### config.mk
export PLATFORM = ihp-sg13g2
export DESIGN_NAME = reg_context_engine
export DESIGN_NICKNAME = d
export VERILOG_FILES = /design/src/rtl/reg_context_engine.sv
export SDC_FILE = /design/constraint.sdc
export NUM_CORES = 1
export LEC_CHECK = 0
export BUFFER_PORTS_ARGS = -buffer_cell sg13g2_buf_2
export CAP_MARGIN = 20
export CORE_MARGIN = 25
export CORE_UTILIZATION = 50
export CTS_BUF_LIST = sg13g2_buf_2 sg13g2_buf_4 sg13g2_buf_8
export DETAILED_ROUTE_END_ITERATION = 8
export MAX_ROUTING_LAYER = Metal4
export PLACE_DENSITY = 0.92
export SYNTH_ARGS = -nofsm -noshare
export SYNTH_HDL_FRONTEND = slang
export SYNTH_SLANG_ARGS = --single-unit
### constraint.sdc
create_clock -name clock -period 3.7 [get_ports clock]
set_input_delay 0.37 -clock clock [delete_from_list [all_inputs] [get_ports clock]]
set_output_delay 0.37 -clock clock [all_outputs]
set_load 0.05 [all_outputs]
### src/rtl/reg_context_engine.sv
// Context save/restore engine: spills the 32x8 register file to memory as 16-bit pairs and refills it.
// Optional trailing XOR checksum word and ctx_err flag are enabled by defining REG_CTX_CHECKSUM_EN.
module reg_context_engine #(
  parameter int unsigned NUM_REGS = 32,
  parameter int unsigned ADDR_W   = 16
) (
  input  logic              clock,
  input  logic              nreset,
  input  logic              save_req,
  input  logic              restore_req,
  input  logic [ADDR_W-1:0] base_addr,
  output logic              busy,
  output logic              done,
  output logic              ctx_err,
  output logic [1:0]        rf_rd_en,
  output logic [9:0]        rf_rd_addr,
  input  logic [15:0]       rf_data_out,
  output logic [1:0]        rf_wr_en,
  output logic [9:0]        rf_wr_addr,
  output logic [15:0]       rf_data_in,
  output logic              mem_req,
  output logic              mem_we,
  output logic [ADDR_W-1:0] mem_addr,
  output logic [15:0]       mem_wdata,
  input  logic [15:0]       mem_rdata,
  input  logic              mem_ack
);

  localparam int unsigned P_W   = 5;
  localparam int unsigned PAIRS = NUM_REGS / 2;
  localparam logic [P_W-1:0] LAST_P = P_W'(PAIRS - 1);
`ifdef REG_CTX_CHECKSUM_EN
  localparam logic [P_W-1:0] CK_P = P_W'(PAIRS);
`endif

  typedef enum logic [2:0] {
    IDLE     = 3'd0,
    SAVE_RD  = 3'd1,
    SAVE_MEM = 3'd2,
    RST_MEM  = 3'd3,
    RST_WR   = 3'd4,
    DONE     = 3'd5
  } state_e;

  state_e            state_q, state_d;
  logic [P_W-1:0]    p_q, p_d;
  logic [ADDR_W-1:0] base_q, base_d;
  logic              busy_q, busy_d;
  logic              done_q, done_d;
  logic [1:0]        rf_rd_en_q, rf_rd_en_d;
  logic [9:0]        rf_rd_addr_q, rf_rd_addr_d;
  logic [1:0]        rf_wr_en_q, rf_wr_en_d;
  logic [9:0]        rf_wr_addr_q, rf_wr_addr_d;
  logic [15:0]       rf_data_in_q, rf_data_in_d;
  logic              mem_req_q, mem_req_d;
  logic              mem_we_q, mem_we_d;
  logic [ADDR_W-1:0] mem_addr_q, mem_addr_d;
  logic [15:0]       mem_wdata_q, mem_wdata_d;
  logic [4:0]        even_a;
  logic [9:0]        pair_a;
`ifdef REG_CTX_CHECKSUM_EN
  logic [15:0]       csum_q, csum_d;
  logic              err_q, err_d;
`endif

  // Next state plus registered port values decoded from the state being entered
  always_comb begin
    state_d      = state_q;
    p_d          = p_q;
    base_d       = base_q;
    mem_wdata_d  = mem_wdata_q;
    rf_data_in_d = rf_data_in_q;
`ifdef REG_CTX_CHECKSUM_EN
    csum_d       = csum_q;
    err_d        = err_q;
`endif

    case (state_q)
      IDLE: begin
        if (save_req || restore_req) begin
          state_d = save_req ? SAVE_RD : RST_MEM;
          base_d  = base_addr;
          p_d     = '0;
`ifdef REG_CTX_CHECKSUM_EN
          csum_d  = '0;
          err_d   = 1'b0;
`endif
        end
      end
      SAVE_RD: begin
        mem_wdata_d = rf_data_out;
        state_d     = SAVE_MEM;
      end
      SAVE_MEM: begin
        if (mem_ack) begin
`ifdef REG_CTX_CHECKSUM_EN
          if (p_q == CK_P) begin
            state_d = DONE;
          end else begin
            csum_d = csum_q ^ mem_wdata_q;
            p_d    = p_q + P_W'(1);
            if (p_q == LAST_P) begin
              mem_wdata_d = csum_q ^ mem_wdata_q;
            end else begin
              state_d = SAVE_RD;
            end
          end
`else
          if (p_q == LAST_P) begin
            state_d = DONE;
          end else begin
            p_d     = p_q + P_W'(1);
            state_d = SAVE_RD;
          end
`endif
        end
      end
      RST_MEM: begin
        if (mem_ack) begin
`ifdef REG_CTX_CHECKSUM_EN
          if (p_q == CK_P) begin
            err_d   = (mem_rdata != csum_q);
            state_d = DONE;
          end else begin
            csum_d       = csum_q ^ mem_rdata;
            rf_data_in_d = mem_rdata;
            state_d      = RST_WR;
          end
`else
          rf_data_in_d = mem_rdata;
          state_d      = RST_WR;
`endif
        end
      end
      RST_WR: begin
`ifdef REG_CTX_CHECKSUM_EN
        p_d     = p_q + P_W'(1);
        state_d = RST_MEM;
`else
        if (p_q == LAST_P) begin
          state_d = DONE;
        end else begin
          p_d     = p_q + P_W'(1);
          state_d = RST_MEM;
        end
`endif
      end
      DONE:    state_d = IDLE;
      default: state_d = IDLE;
    endcase

    even_a       = {p_d[3:0], 1'b0};
    pair_a       = {even_a | 5'd1, even_a};
    busy_d       = (state_d != IDLE);
    done_d       = (state_d == DONE);
    rf_rd_en_d   = (state_d == SAVE_RD) ? 2'b11 : 2'b00;
    rf_rd_addr_d = (state_d == SAVE_RD) ? pair_a : 10'd0;
    rf_wr_en_d   = (state_d == RST_WR) ? 2'b11 : 2'b00;
    rf_wr_addr_d = (state_d == RST_WR) ? pair_a : 10'd0;
    mem_req_d    = (state_d == SAVE_MEM) || (state_d == RST_MEM);
    mem_we_d     = (state_d == SAVE_MEM);
    mem_addr_d   = mem_req_d ? (base_d + ADDR_W'(p_d)) : '0;
    if (state_d != SAVE_MEM) mem_wdata_d  = '0;
    if (state_d != RST_WR)   rf_data_in_d = '0;
  end

  always_ff @(posedge clock or negedge nreset) begin
    if (!nreset) begin
      state_q      <= IDLE;
      p_q          <= '0;
      base_q       <= '0;
      busy_q       <= 1'b0;
      done_q       <= 1'b0;
      rf_rd_en_q   <= '0;
      rf_rd_addr_q <= '0;
      rf_wr_en_q   <= '0;
      rf_wr_addr_q <= '0;
      rf_data_in_q <= '0;
      mem_req_q    <= 1'b0;
      mem_we_q     <= 1'b0;
      mem_addr_q   <= '0;
      mem_wdata_q  <= '0;
`ifdef REG_CTX_CHECKSUM_EN
      csum_q       <= '0;
      err_q        <= 1'b0;
`endif
    end else begin
      state_q      <= state_d;
      p_q          <= p_d;
      base_q       <= base_d;
      busy_q       <= busy_d;
      done_q       <= done_d;
      rf_rd_en_q   <= rf_rd_en_d;
      rf_rd_addr_q <= rf_rd_addr_d;
      rf_wr_en_q   <= rf_wr_en_d;
      rf_wr_addr_q <= rf_wr_addr_d;
      rf_data_in_q <= rf_data_in_d;
      mem_req_q    <= mem_req_d;
      mem_we_q     <= mem_we_d;
      mem_addr_q   <= mem_addr_d;
      mem_wdata_q  <= mem_wdata_d;
`ifdef REG_CTX_CHECKSUM_EN
      csum_q       <= csum_d;
      err_q        <= err_d;
`endif
    end
  end

  assign busy       = busy_q;
  assign done       = done_q;
  assign rf_rd_en   = rf_rd_en_q;
  assign rf_rd_addr = rf_rd_addr_q;
  assign rf_wr_en   = rf_wr_en_q;
  assign rf_wr_addr = rf_wr_addr_q;
  assign rf_data_in = rf_data_in_q;
  assign mem_req    = mem_req_q;
  assign mem_we     = mem_we_q;
  assign mem_addr   = mem_addr_q;
  assign mem_wdata  = mem_wdata_q;
`ifdef REG_CTX_CHECKSUM_EN
  assign ctx_err    = err_q;
`else
  assign ctx_err    = 1'b0;
`endif

endmodule

==> results of run 1 <==
==> logic make-up (layout without fill, tap and decap cells) <==
kind of cell / count (synthesis) / count (layout) / synth area share
compound gates: 54 / 54 / 0.0854
simple gates: 118 / 118 / 0.160
other cells: 1 / 3 / 0.00110
buf+inv: 58 / 213 / 0.0663
xor+xnor: 9 / 9 / 0.0197
flops: 85 / 85 / 0.629
mux: 14 / 14 / 0.0386
==> cells in the mapped netlist, types with 2 or more instances <==
master,instances,share of area
dfrbpq_1,85,0.63
and2_1,35,0.048
inv_1,30,0.025
buf_1,21,0.023
nor2_1,21,0.023
a21oi_1,18,0.025
a22oi_1,17,0.028
nor3_1,15,0.021
mux2_1,13,0.036
nand2_1,11,0.012
o21ai_1,10,0.014
nand3_1,8,0.011
nor2b_1,8,0.011
xnor2_1,8,0.018
nand2b_1,5,0.0068
a21oi_2,4,0.0088
and3_1,4,0.0077
a221oi_1,3,0.0066
buf_4,3,0.0066
buf_8,3,0.011
a21o_1,2,0.0038
nand3b_1,2,0.0038
nand4_1,2,0.0033
or2_1,2,0.0027
==> per-stage QoR <==
stage          cell area (µm²)  instances
2_1_floorplan             6640        341
3_3_place_gp              7710        468
3_5_place_dp              7710        468
4_1_cts                   8170        496
5_1_grt                   8170        496
6_report                  8170        496
==> cell type report <==
cell class,count,area (µm²),share of cell area
sequential,85,4160,0.510
clock inverter,11,59.9,0.00733
tie,3,21.8,0.00267
inverter,30,163,0.0200
multi-input combinational,195,2010,0.246
clock buffer,17,392,0.0480
timing repair buffer,155,1350,0.166
==> metal layers <==
metal / share of wire / vias to the layer above / GRT usage
Metal3: 0.48 / 87 / 0.123
Metal5: 0 / - / -
Metal2: 0.50 / 1290 / 0.177
Metal1: - / 1493 / -
Metal4: 0.023 / 0 / 0.00271
==> cells in the final DEF (no fill, tap or decap), types with 4 or more instances in the layout <==
| cell | count |
|---|---|
| inv_1 | 41 |
| buf_2 | 126 |
| a21oi_2 | 4 |
| nor3_1 | 15 |
| xnor2_1 | 8 |
| a22oi_1 | 17 |
| nor2b_1 | 8 |
| nand2b_1 | 5 |
| o21ai_1 | 10 |
| dfrbpq_1 | 85 |
| mux2_1 | 13 |
| and3_1 | 4 |
| nor2_1 | 21 |
| and2_1 | 35 |
| buf_8 | 16 |
| nand3_1 | 8 |
| a21oi_1 | 18 |
| buf_1 | 29 |
| nand2_1 | 11 |
==> sequential cells by signal, summed over array words and instances (netlist names) <==
signal,cells
busy,1
p_q,5
rf_wr_en,1
mem_addr,16
rf_rd_en,1
rf_data_in,16
state_q,3
mem_wdata,16
rf_wr_addr,4
mem_we,1
done,1
base_q,16
rf_rd_addr,4
==> power groups by stage <==
stage                     clock network (W)  logic, W  registers (W)
final                              0.000569   0.00112        0.00170
after global routing               0.000615   0.00121        0.00172
after CTS                          0.000579   0.00112        0.00170
after detailed placement                  0   0.00111        0.00171
after global placement                    0   0.00108        0.00170
after floorplan                           0  0.000565        0.00195
==> path summary, 6_finish.rpt <==
kind                              start             to  slack [ns]  depth (start not counted)
setup / recovery             state_q[2]    mem_addr[6]        1.30                         11
hold / removal             mem_rdata[5]  rf_data_in[5]        0.18                          2
setup reg to reg             state_q[2]    mem_addr[6]        1.30                         11
hold reg to reg            mem_wdata[3]   mem_wdata[3]        0.32                          2
max in group asynchronous        nreset   mem_wdata[9]        2.63                          4
min in group asynchronous        nreset         p_q[0]        0.28                          1
==> run_results.csv, run 1 <==
group,metric,value,unit
logic_synthesis,netlist_area,6620,µm²
placed_design,io_buffers,126,
power_and_ir_drop,p_leak,358,nW
final_layout,syn_to_final_growth,23.3,%
clock_tree,clockBufferDepth,2,
grt,gr-usage-all-layers,0.103,
detailed_routing,wl_metal2,7450,µm
detailed_routing,drtAntennaViolNets,0,
run,timing.max_cap.violations,0,
detailed_routing,wl_metal3,7200,µm
power_and_ir_drop,netSwitchingFraction,0.312,
logic_synthesis,ys_seq_area_frac,0.629,
timing,slew_headroom,0.793,
critical_path,path_delay_family,"compound AO/OA/AOI/OAI gates",
floorplan,nWellTaps,0,
critical_path,crit_slowest_cell,"a221oi_1",
timing,rsz0062_at_grt,"no",
floorplan,die_x,165,µm
clock_tree,clkLatencyLatePin,0.33,ns
final_layout,layout-drive-gt1-share,0.304,
critical_path,crit_path_cell_trace,"buf_1 -> xnor2_1 -> nor2_1 -> a221oi_1 -> o21ai_1 -> a221oi_1 -> o21ai_1 -> buf_1 -> buf_1 -> a21oi_1 -> nor2b_1",
power_and_ir_drop,power.density,415,nW/µm²
logic_synthesis,syn-instance-count,339,
logic_synthesis,synth.distinct_cells,33,
timing,timing.setup.tns,0,ns
power_and_ir_drop,p_clk_frac,0.168,
timing,period_needed,2.40,ns
detailed_routing,drt_iter0_drc,262,
placed_design,place_congestion,0.731,
critical_path,crit_top_cell,"buf_1",
clock_tree,cts_made_buffers,17,
grt,grt_pass1_vias,2954,
grt,grt_remaining_overflow,0,
placed_design,place_ws,1.35,ns
logic_synthesis,syn_area_per_cell,19.5,µm²
timing,whs,0.183,ns
detailed_routing,drt-total-wl,15000,µm
grt,grt_pass1_wl,21800,µm
floorplan,initial_core_util,0.511,
logic_synthesis,ys_seq_elements,85,
detailed_routing,firstDrtPassIters,4,
detailed_routing,detail_route.wl_per_cell,30.2,µm
detailed_routing,post-route-drc-count,0,
critical_path,endpoint_kind,"flop",
critical_path,critPathArrivalTime,2.61,ns
critical_path,critPathRequiredTime,3.91,ns
clock_tree,clockRootBuffer,"buf_4",
power_and_ir_drop,p_switching,0.00106,W
status,status,"finished with violations",
clock_tree,cts_sinks,85,
grt,antenna_found_initial,0,
critical_path,worstSetupStartpointType,"flop",
critical_path,path_buf_inv,3,
floorplan,core_area,13000,µm²
power_and_ir_drop,internal_power,0.00233,W
floorplan,die_h,165,µm
logic_synthesis,ys_warn_count,1,
grt,grt_max_degree,17,
critical_path,slowest_delay,0.35,ns
clock_tree,cts_setup_buffers,0,
detailed_routing,via_per_inst,5.79,
floorplan,ios,130,
timing,finalCritPeriodShare,0.648,
critical_path,critical_path_class,"flop to flop",
timing,tightest_slew,0.518,ns
critical_path,worst-path-max-fanout,8,
logic_synthesis,ys_dominant_reg_cell,"dfrbpq_1",
timing,clock_skew,0.00583,ns
timing,layout_setup_ws,1.30,ns
timing,fmax,417,MHz
floorplan,rows,30,
timing,finalSetupViolCount,0,
worst_hold_path,holdCritPathClass,"input port to flop",
placed_design,dp_hpwl,12200,µm
timing,hold_violations,0,
final_layout,fillers,628,
detailed_routing,wl_metal4,345,µm
power_and_ir_drop,pwr-share-seq,0.502,
clock_tree,cts_tree,"done",
final_layout,diodes,0,
final_layout,nNetsFinal,540,
power_and_ir_drop,p_total,0.00339,W
timing,drv_slew,0,
clock_tree,h-tree-depth,4,
final_layout,utilization,0.630,
power_and_ir_drop,irDropWorstVdd,5.73,mV
detailed_routing,via_count,2870,
timing,drv_fanout,1,
clock_tree,hold_buffers,0,
status,violations,"max-fanout violations",
floorplan,die_area,27300,µm²
clock_tree,cts_resized,0,
clock_tree,clk_pin_slew_worst_paths,0.04,ns
power_and_ir_drop,p_comb_frac,0.331,
No activity file was read; power rests on OpenSTA's default activity.
==> run 2, diff against run 1 <==
Clock period 3.7 ns to 2.32 ns, I/O delays scaled along.
==> run_results.csv, run 2 (synthesized netlist as in run 1, its figures left out) <==
group,metric,value,unit
grt,grt_pass1_wl,21300,µm
critical_path,r2r_slack,0.18,ns
timing,clock_skew,0.00450,ns
timing,rsz0062_at_grt,"no",
final_layout,multi_input_area,2010,µm²
clock_tree,cts_setup_buffers,0,
timing,period_needed,2.14,ns
status,status,"finished with violations",
detailed_routing,via_count,2846,
placed_design,place_ws,0.243,ns
clock_tree,h-tree-depth,4,
detailed_routing,via_per_inst,5.68,
final_layout,final_common_cell,"buf_2",
clock_tree,cts_sinks,85,
timing,drv_slew,0,
final_layout,ff_latch_area,4160,µm²
timing,finalCritPeriodShare,0.924,
detailed_routing,drt_iter0_drc,150,
critical_path,critPathRequiredTime,2.53,ns
grt,antenna_found_initial,0,
detailed_routing,wl_metal2,6920,µm
placed_design,placed_cell_area,7750,µm²
detailed_routing,wl_metal4,379,µm
power_and_ir_drop,power.density,659,nW/µm²
floorplan,nWellTaps,0,
grt,grt_pass1_vias,2975,
final_layout,fillers,624,
floorplan,initial_core_util,0.511,
timing,drv_fanout,1,
run,timing.max_cap.violations,0,
clock_tree,clk_pin_slew_worst_paths,0.03,ns
critical_path,worst-path-max-fanout,7,
floorplan,die_h,165,µm
placed_design,io_buffers,126,
final_layout,nNetsFinal,545,
final_layout,final_cell_mix,"buf_2, dfrbpq_1, inv_1",
placed_design,dp_hpwl,11700,µm
final_layout,finalInstanceArea,8200,µm²
power_and_ir_drop,irDropWorstVdd,9.37,mV
detailed_routing,drt-total-wl,14600,µm
detailed_routing,wl_metal3,7270,µm
final_layout,syn_to_final_growth,23.9,%
floorplan,ios,130,
floorplan,die_area,27300,µm²
clock_tree,cts_made_buffers,17,
critical_path,critPathArrivalTime,2.36,ns
final_layout,diodes,0,
timing,tightest_slew,0.484,ns
timing,whs,0.0459,ns
placed_design,place_congestion,0.726,
clock_tree,clockBufferDepth,2,
detailed_routing,detail_route.wl_per_cell,29.1,µm
detailed_routing,post-route-drc-count,0,
timing,layout_setup_ws,0.175,ns
floorplan,core_area,13000,µm²
detailed_routing,drtAntennaViolNets,0,
clock_tree,cts_tree,"done",
timing,fmax,466,MHz
grt,grt_remaining_overflow,0,
power_and_ir_drop,p_leak,354,nW
grt,grt_max_degree,17,
critical_path,worstSetupStartpointType,"flop",
timing,timing.setup.tns,0,ns
timing,finalSetupViolCount,0,
clock_tree,clkLatencyLatePin,0.33,ns
grt,gr-usage-all-layers,0.0999,
critical_path,endpoint_kind,"flop",
floorplan,die_x,165,µm
timing,hold_violations,0,
worst_hold_path,holdCritPathClass,"input port to flop",
detailed_routing,firstDrtPassIters,4,
clock_tree,cts_resized,0,
clock_tree,clockRootBuffer,"buf_4",
timing,slew_headroom,0.807,
clock_tree,hold_buffers,0,
critical_path,critical_path_class,"flop to flop",
floorplan,rows,30,
status,violations,"max-fanout violations",
final_layout,layout-drive-gt1-share,0.303,
[run 2: changes by cell type in the layout (fill, tap and decap cells not counted)]
| cell | change |
|---|---|
| buf_1 | +4 |
| buf_2 | +1 |
[run 2: worst max-delay path, stage by stage (launching register included)]
cell      delay (ns)
dfrbpq_1        0.22
buf_1           0.13
nor3_2          0.17
and2_1          0.24
buf_1           0.22
buf_1           0.25
mux2_1          0.21
nand3_1         0.09
nor2_1          0.11
and3_1          0.17
a21o_1          0.11
and3_1          0.11
[run 2: cell type report]
cell class,count,share of cell area
Clock buffer,17,0.0478
Clock inverter,11,0.00730
Inverter,30,0.0199
Multi-Input combinational cell,195,0.245
Sequential cell,85,0.508
Tie cell,3,0.00265
Timing Repair Buffer,160,0.170
[run 2: worst paths after layout]
path                                from              to  cells after the start
min                        mem_rdata[11]  rf_data_in[11]                      2
max                           state_q[1]    mem_addr[14]                     11
min reg2reg                 mem_wdata[1]    mem_wdata[1]                      2
max in group asynchronous         nreset   rf_data_in[5]                      4
min in group asynchronous         nreset     mem_addr[5]                      1
max reg2reg                   state_q[1]    mem_addr[14]                     11
[run 2: metrics by stage]
| stage | power, W | cells | util |
|---|---|---|---|
| detailed placement | 0.00450 | 473 | 0.598 |
| floorplan | 0.00401 | 341 | - |
| finish | 0.00540 | 501 | 0.633 |
| global route | 0.00566 | 501 | 0.633 |
| CTS | 0.00543 | 501 | 0.633 |
| global placement | 0.00444 | 473 | 0.598 |
[run 2: layer usage]
layer | GRT usage | share of wire | vias up
Metal1 | - | - | 1496
Metal2 | 0.168 | 0.48 | 1278
Metal3 | 0.124 | 0.50 | 72
Metal4 | 0.00118 | 0.026 | 0
Metal5 | - | 0 | -
[run 2: power by group]
group | switching, W | internal [W] | total (W)
logic | 0.00118 | 0.000599 | 0.00178
registers | 0.000120 | 0.00259 | 0.00271
clock network | 0.000377 | 0.000534 | 0.000911
total | 0.00168 | 0.00372 | 0.00540
